[config.mk]
export PLATFORM = asap7
export DESIGN_NAME = mod_counter
export DESIGN_NICKNAME = d
export VERILOG_FILES = /design/src/rtl/counter_pkg.sv /design/src/rtl/mod_counter.sv
export SDC_FILE = /design/constraint.sdc
export NUM_CORES = 1
export LEC_CHECK = 0
export BUFFER_PORTS_ARGS = -buffer_cell BUFx2_ASAP7_75t_R
export CAP_MARGIN = 20
export CORE_ASPECT_RATIO = 0.9
export CORE_MARGIN = 1
export CORE_UTILIZATION = 53
export CORNER = TC
export DETAILED_ROUTE_END_ITERATION = 10
export PLACE_DENSITY = 0.85
export SETUP_SLACK_MARGIN = 30.0
export SLEW_MARGIN = 0
export SYNTH_ARGS = -nofsm -noshare
export SYNTH_HDL_FRONTEND = slang
export SYNTH_SLANG_ARGS = --single-unit
[constraint.sdc]
# times in ps, capacitances in fF
create_clock -name clk -period 355 [get_ports clk]
set_clock_uncertainty 5 [all_clocks]
set_input_delay 35.5 -clock clk [delete_from_list [all_inputs] [get_ports clk]]
set_output_delay 35.5 -clock clk [all_outputs]
set_load 2 [all_outputs]
[src/rtl/counter_pkg.sv]
// Shared definitions for the modulo counter family: direction encoding and a
// width helper for callers that size BITS from a modulus.
package counter_pkg;

   localparam logic DIR_UP   = 1'b1;
   localparam logic DIR_DOWN = 1'b0;

   // Smallest width w such that 2**w >= value.
   function automatic int clog2(input int value);
      int w;
      w = 0;
      while ((1 << w) < value) w++;
      return w;
   endfunction

endpackage

[src/rtl/mod_counter.sv]
// Modulo-N up/down counter with clear, clamped load, compare and one-shot mode.
// tc is combinational so it can drive the ena of a cascaded stage.
module mod_counter
   import counter_pkg::*;
#(
   parameter int BITS     = 8,
   parameter int MODULUS  = 2 ** BITS,
   parameter int ONE_SHOT = 0
) (
   input  logic            clk,
   input  logic            rst,
   input  logic            ena,
   input  logic            clr,
   input  logic            load,
   input  logic [BITS-1:0] load_val,
   input  logic            dir,
   input  logic [BITS-1:0] cmp_val,
   output logic [BITS-1:0] out,
   output logic            tc,
   output logic            match,
   output logic            done
);

   generate
      if (MODULUS < 2 || MODULUS > 2 ** BITS) begin : g_bad_modulus
         $error("mod_counter: MODULUS must lie in 2..2**BITS");
      end
   endgenerate

   // Sized at BITS so MODULUS == 2**BITS gives an all-ones terminal, not an overflow.
   localparam logic [BITS-1:0] TERM_UP = BITS'(MODULUS - 1);

   logic [BITS-1:0] out_nxt;
   logic            done_nxt;
   logic            at_term;

   assign at_term = (dir == DIR_UP) ? (out == TERM_UP) : (out == '0);
   assign tc      = ena & at_term & ~clr & ~load & ~done;

   always_comb begin
      out_nxt  = out;
      done_nxt = done;
      if (clr) begin
         out_nxt  = '0;
         done_nxt = 1'b0;
      end else if (load) begin
         out_nxt  = (load_val > TERM_UP) ? TERM_UP : load_val;
         done_nxt = 1'b0;
      end else if (ena && !done) begin
         if (ONE_SHOT != 0 && at_term) begin
            done_nxt = 1'b1;
         end else if (dir == DIR_UP) begin
            out_nxt = at_term ? '0 : out + 1'b1;
         end else begin
            out_nxt = at_term ? TERM_UP : out - 1'b1;
         end
      end
   end

   // match compares the value being registered so it lines up with out.
   always_ff @(posedge clk or negedge rst) begin
      if (!rst) begin
         out   <= '0;
         match <= 1'b0;
         done  <= 1'b0;
      end else begin
         out   <= out_nxt;
         match <= (out_nxt == cmp_val);
         done  <= done_nxt;
      end
   end

endmodule

# == Yosys cells after proc, flatten, opt, wreduce, memory -nomap -nowiden ==
# Cells that the tools add are included.
# totals
inputBits,22
elab_cells,27
ff_bits,10
out_inout_bits,11
# op_classes
bitwise,7
n_addsub,2
reduce_logical,4
n_mux,9
n_eq_ne,2
# op_table
cell,n
$mux W8,6
$add A8 B1 Y8 const B,1
$eq A8 B8 Y1,1
$eq A8 B8 Y1 const B,1
$logic_not A8 Y1,1
$sub A8 B1 Y8 const B,1
$and A1 B1 Y1,4
$mux W1,3
$not A1 Y1,3
$reduce_bool A2 Y1,1
$logic_and A1 B1 Y1,1
$logic_not A1 Y1,1

# == Longest topological paths before layout ==
# Gate-level depths: netlist of the first run.
# depth
word_depth,8
mapped_depth,8
ltp_nobuf,7

# == Worst setup path after synthesis of the first run ==
# OpenSTA, ideal clock, no wires.
# synth_timing
path_kind,flip-flop to flip-flop
startpoint,register out[4]
endpoint,register match
period_less_slack_ps,325.4
setup_slack_ps,29.6
arrival_ps,298.3
setup_ps,22.1
t_required_ps,327.9
path_buffers,0
stages_incl_launch_ff,8
path_cell_list,DFFASRHQNx1 -> INVx1 -> AND5x1 -> OA21x2 -> XNOR2x2 -> NAND3x1 -> AND5x1 -> AND5x2
# synth_between
elab_chain_cells,8
word_cells_on_any_way,12
cone_classes,add/sub (2); eq/ne (2); mux (7); reduce/logical (1)
# synth_lines
element,line_no,source
"start, declared",mod_counter.sv:18,"output logic [BITS-1:0] out,"
"start signal, assigned",mod_counter.sv:67,out <= out_nxt;
"parallel branches: the longest is 4 deep, another holds $sub A8 B1 Y8",n/a,
$mux W8 (*),mod_counter.sv:49,end else if (ena && !done) begin
$mux W8 (*),mod_counter.sv:46,end else if (load) begin
$mux W8 (*),mod_counter.sv:43,if (clr) begin
$eq A8 B8 Y1 (*),mod_counter.sv:68,match <= (out_nxt == cmp_val);
"end signal, assigned",mod_counter.sv:68,
"end, declared",mod_counter.sv:20,"output logic match,"
# Mark *: on every way between the ends.
# A chain may end at the register's enable or synchronous reset.

# == Worst setup path in the final report of the first run ==
# layout_timing
startpoint,register out[0]
endpoint,register match
# The elaborated chain is that of the path after synthesis.

==> impl_metrics.json, run 1 <==
{
  "run_status": "finished clean",
  "reg2reg_to": "match",
  "ys.warnings.count": 1,
  "slew_headroom_pct": 77.5,
  "setup_viol": 0,
  "coreArea_sq_um": 27.8,
  "synth-seq-cells": 9,
  "cts_root_buffer": "BUFx2",
  "cts-buffers-inserted": 3,
  "route.vias.total": 1413,
  "viasPerCell": 6.57,
  "rr_startpoint": "out[0]",
  "synth_cells": 134,
  "grt_pass1_vias": 1368,
  "clkTransAtPathRegs_ps": 19,
  "detail-route-antenna-nets": 0,
  "drv_cap": 0,
  "fp.dieArea_sq_um": 55.8,
  "tritoncts": "built",
  "drive_gt1_share_pct": 39.7,
  "cp-start-kind": "flip-flop",
  "htreeDepth": 1,
  "arrival_ps": 344,
  "wl_um": 347,
  "critical_path_class": "flip-flop to flip-flop",
  "syn_avg_cell_area_sq_um": 0.118,
  "rows": 18,
  "diodes": 0,
  "die_height_um": 7.19,
  "grt_max_degree": 17,
  "power_density_mw_per_mm2": 4940,
  "crit_family": "simple AND/OR/NAND/NOR gates",
  "worst_ep_required_time_ps": 372,
  "avgRoutedWirePerCell_um": 1.61,
  "initial_utilization_pct": 56.9,
  "crit_chain": "BUFx6f, OR4x2, OR2x2, AO21x1, XNOR2x1, OR4x1, AND5x1, AND5x2",
  "post-route-min-period_ps": 327,
  "synth-seq-area-share_pct": 21.5,
  "wl_m3_um": 175,
  "wl_m2_um": 112,
  "gp_congestion": 0.500,
  "crit_fanout": 6,
  "finalSetupTns_ps": 0,
  "synth.distinct_cells": 37,
  "drc": 0,
  "die_x_um": 7.76,
  "peakVddDrop_v": 0.00328,
  "endpoint_kind": "flip-flop",
  "rsz0062_at_grt": "true",
  "wl_m4_um": 41,
  "grt_use_total_pct": 8.26,
  "hp-class": "primary input to asynchronous set/reset pin",
  "nets": 202,
  "drv_slew": 0,
  "final_util_pct": 71.5,
  "syn_area_sq_um": 15.8,
  "max_stage_delay_ps": 66,
  "numClockSinks": 9,
  "hold_viol": 0,
  "power.leakage_uw": 0.0143,
  "fin_crit_sh_pct": 92.2,
  "drt-initial-drc-count": 31,
  "area_growth_pct": 25.6,
  "clock_path_buffers": 2,
  "overflow": 0,
  "place_hpwl_um": 288,
  "clk_latency_ps": 39,
  "drt-pass1-iter-count": 4,
  "ios": 33,
  "worstRegToRegCells": 8,
  "reg2reg_slack_ps": 28,
  "maxClockFrequency_mhz": 3060,
  "portBuffers": 31,
  "tightest_slew_ps": 71.9,
  "path_buf_inv": 1,
  "cp_slowest_cell": "DFFASRHQNx1",
  "grt_first_pass_wirelength_um": 595
}
## cells in the mapped netlist (all sizes together)
master | number | share of area (%)
INV | 21 | 5.9
AO21 | 10 | 5.6
BUF | 10 | 6.4
AND4 | 9 | 6.1
DFFASRHQN | 9 | 22
OR4 | 9 | 6.0
NAND2 | 7 | 3.9
OR3 | 7 | 3.9
OAI21 | 5 | 3.7
XNOR2 | 5 | 5.3
AND3 | 4 | 2.2
AND5 | 4 | 4.1
AOI21 | 4 | 2.9
NOR2 | 4 | 2.2
OA21 | 4 | 2.6
XOR2 | 4 | 4.1
AND2 | 3 | 1.7
NAND3 | 3 | 3.0
AO32 | 2 | 1.5
NOR3 | 2 | 2.0
AO22 | 1 | 0.83
AOI211 | 1 | 1.1
OA211 | 1 | 0.74
OAI22 | 1 | 0.92
OR2 | 1 | 0.55
OR5 | 1 | 0.74
TIEHI | 1 | 0.28
TIELO | 1 | 0.28
## worst max-delay path by stage
stage | start | to | slack (ps) | cells after the start
floorplan | out[4] | match | 31 | 7
global placement | out[0] | match | 18 | 7
detailed placement | out[0] | match | 15 | 7
CTS | out[0] | match | 30 | 8
global route | out[0] | match | 20 | 8
finish | out[0] | match | 28 | 8
## logic make-up after synthesis
group                     synth area share [%]
and+or+nand+nor                           36.3
buffers and inverters                     12.3
xor gates and xnor gates                  9.39
DFF                                       21.5
other                                    0.552
AOI/OAI and AO/OA                         19.9
## layer usage
metal | part of all wire [%] | GRT usage, %
M2 | 32 | 16.7
M3 | 50 | 17.9
M4 | 12 | 2.34
M5 | 4.9 | 3.25
M6 | 0 | 0
M7 | 0 | 0
## power breakdown
group	switching [uW]	internal (uW)	total (uW)
Combinational	25.5	24.3	49.8
Sequential	3.20	23.1	26.3
Clock	10.7	11.4	22.1
Total	39.5	58.8	98.3
## cell type report
type	instances	area [sq um]
repair buffers	43	3.37
flip-flops and latches	9	3.41
well taps	36	1.05
clock buffers	4	0.292
multi-input cells	92	10.4
fillers	154	7.93
tie cells	10	0.437
inverters	21	0.948
## what timing repair did
item / 4_1_cts / 5_1_grt
hold buffers: 1 / 0
pin swaps: 9 / 0
hold endpoints to repair: 9 / 0
endpoints found under the setup margin: 2 / 2
resized for setup: 0 / 1
setup buffers: 5 / 0
cloned: 0 / 0
## flip-flops by register name, summed over array words and instances (netlist names)
register and cells:
match 1, out 8
## metrics by stage
| step | std cells | area (sq um) | setup slack, ps | hold slack [ps] | total power [uW] |
|---|---|---|---|---|---|
| floorplan | 142 | 16.2 | 31.1 | 9.34 | 63.7 |
| global placement | 205 | 19.0 | 17.9 | 32.3 | 73.3 |
| detailed placement | 205 | 19.0 | 14.7 | 32.4 | 73.8 |
| CTS | 215 | 19.9 | 29.6 | 2.27 | 98.1 |
| global route | 215 | 19.9 | 20.2 | 0.362 | 102 |
| finish | 215 | 19.9 | 27.7 | 1.29 | 98.3 |
## cell usage in the layout, fill, tap and decap left out, types with 2 or more instances in the layout
cell type     n
BUFx2        35
AND4x2        3
AND4x1        6
NOR3x1        2
TIEHIx1       9
AO21x1        9
OA21x2        4
OAI21x1       5
AND2x2        3
XNOR2x2       2
INVx1        19
OR4x1         7
BUFx3        11
INVx2         2
XOR2x2        4
XNOR2x1       3
NAND3x1       3
NAND2x1       7
AND3x1        4
OR3x1         7
OR4x2         2
AO32x1        2
NOR2x1        4
AND5x1        3
DFFASRHQNx1   9
AOI21x1       4
(Power assumes the default switching activity.)
==> run 2, diff against run 1 <==
--- a/config.mk
+++ b/config.mk
@@ -8,7 +8,7 @@
 export BUFFER_PORTS_ARGS = -buffer_cell BUFx2_ASAP7_75t_R
 export CAP_MARGIN = 20
 export CORE_ASPECT_RATIO = 0.9
-export CORE_MARGIN = 1
+export CORE_MARGIN = 3
 export CORE_UTILIZATION = 53
 export CORNER = TC
 export DETAILED_ROUTE_END_ITERATION = 10
==> constraint.sdc (replaced) <==
# times in ps, capacitances in fF
create_clock -name clk -period 355 [get_ports clk]
set_clock_uncertainty 5 [all_clocks]
set_input_delay 53.25 -clock clk [delete_from_list [all_inputs] [get_ports clk]]
set_output_delay 53.25 -clock clk [all_outputs]
set_load 2 [all_outputs]
==> impl_metrics.json, run 2 (synthesized netlist as in run 1, its figures left out) <==
{
  "run_status": "finished clean",
  "peakVddDrop_v": 0.00261,
  "largest_reg_flops": 8,
  "drv_slew": 0,
  "rr_startpoint": "out[0]",
  "drc": 0,
  "finalSetupTns_ps": 0,
  "overflow": 0,
  "tightest_slew_ps": 59.9,
  "worstRegToRegCells": 9,
  "p_switching_uw": 41.3,
  "setup_viol": 0,
  "ios": 33,
  "coreArea_sq_um": 27.8,
  "worst_ep_required_time_ps": 373,
  "route.vias.total": 1455,
  "arrival_ps": 354,
  "internal_power_uw": 59.7,
  "grt_max_degree": 12,
  "holdWs_ps": 3.32,
  "nets": 205,
  "power_frac_comb_pct": 51.2,
  "slew_headroom_pct": 81.3,
  "clkTransAtPathRegs_ps": 21,
  "reg2reg_slack_ps": 19,
  "clk_latency_ps": 40,
  "drt-pass1-iter-count": 2,
  "p_seq_share_pct": 25.9,
  "largest_registers": "out (8), match (1)",
  "rows": 18,
  "tritoncts": "built",
  "critical_path_class": "flip-flop to flip-flop",
  "crit_fanout": 3,
  "gp_congestion": 0.511,
  "hold_viol": 0,
  "drt-initial-drc-count": 43,
  "maxClockFrequency_mhz": 2970,
  "crit_end": "match",
  "cts_root_buffer": "BUFx2",
  "power.leakage_uw": 0.0150,
  "portBuffers": 31,
  "diodes": 0,
  "power_frac_clock_pct": 22.9,
  "final_common_cell": "BUFx2",
  "final_cells": 218,
  "die_x_um": 11.8,
  "htreeDepth": 1,
  "nFillCells": 156,
  "cts-buffers-inserted": 3,
  "die_height_um": 11.2,
  "rsz0062_at_grt": "true",
  "cp-start-kind": "flip-flop",
  "grt_use_total_pct": 3.97,
  "avgRoutedWirePerCell_um": 2.01,
  "drive_gt1_share_pct": 40.7,
  "fin_crit_sh_pct": 94.8,
  "endpoint_kind": "flip-flop",
  "post-route-min-period_ps": 336,
  "grt_first_pass_wirelength_um": 669,
  "hp-class": "primary input to asynchronous set/reset pin",
  "power_density_mw_per_mm2": 5000,
  "wl_um": 438,
  "numClockSinks": 9,
  "detail-route-antenna-nets": 0,
  "cts_hold_buf": 0,
  "worstSetupStartpoint": "out[0]",
  "viasPerCell": 6.67,
  "grt_pass1_vias": 1354,
  "sw_frac_of_total_pct": 40.9,
  "fp.dieArea_sq_um": 132,
  "drv_cap": 0,
  "area_growth_pct": 27.7,
  "initial_utilization_pct": 56.9,
  "top_register": "out",
  "layout_common_cells": "BUFx2, INVx1, BUFx3",
  "reg2reg_to": "match",
  "place_hpwl_um": 367,
  "dpl.cell_count": 205,
  "clock_path_buffers": 2
}
[run 2: metal layers]
metal	wire length [um]	vias to the layer above	GRT usage, %
M7	0	-	0
M6	0	0	0
M5	31	0	2.52
M4	72	15	2.04
M3	193	129	7.29
M2	141	756	7.73
M1	-	555	-
[run 2: through the flow]
stage               util (%)  area (sq um)  power (uW)  worst slack (ps)
CTS                     72.4          20.1         100              20.7
global route            72.7          20.2         104              11.8
global placement        68.3          19.0        73.5              17.6
detailed placement      68.3          19.0        74.2              11.0
finish                  72.7          20.2         101              18.6
floorplan                  -          16.2        63.7              31.1
[run 2: worst min-delay path by stage]
stage	from	to	slack [ps]	cells after the start
after CTS	rst	out[3]	4	1
after global routing	rst	out[7]	3	1
after global placement	rst	out[6]	51	1
final	rst	out[7]	3	1
after detailed placement	rst	out[7]	51	1
after floorplan	rst	match	27	0
[run 2: worst max-delay path, stage by stage, from the launching register on]
cell,delay (ps)
DFFASRHQNx1,68
BUFx3,27
NOR3x1,15
AND5x1,45
AO21x2,26
BUFx6f,17
AND4x1,29
OR4x2,21
XNOR2x1,23
AND5x2,40
[run 2: power by group through the flow]
stage / registers, uW / clock network (uW) / logic [uW]
4_1_cts: 26.1 / 23.0 / 51.2
3_5_place_dp: 27.4 / 0 / 46.8
3_3_place_gp: 27.3 / 0 / 46.2
2_1_floorplan: 25.8 / 0 / 37.9
5_1_grt: 26.4 / 23.8 / 54.0
6_report: 26.2 / 23.1 / 51.7
[run 2: cell type report]
class	count	area [sq um]	area share, %
timing repair buffer	46	3.70	18.3
tie	10	0.437	2.16
multi-input combinational	92	10.4	51.3
clock buffer	4	0.292	1.44
tap	36	1.05	5.19
sequential	9	3.41	16.9
inverter	21	0.948	4.69
[run 2: what timing repair did]
item                                   in CTS  in global routing
endpoints found under the hold margin       0                  0
pin swaps                                  13                  2
setup buffers                               8                  1
gates resized for setup                     2                  0
setup endpoints to repair                   2                  2
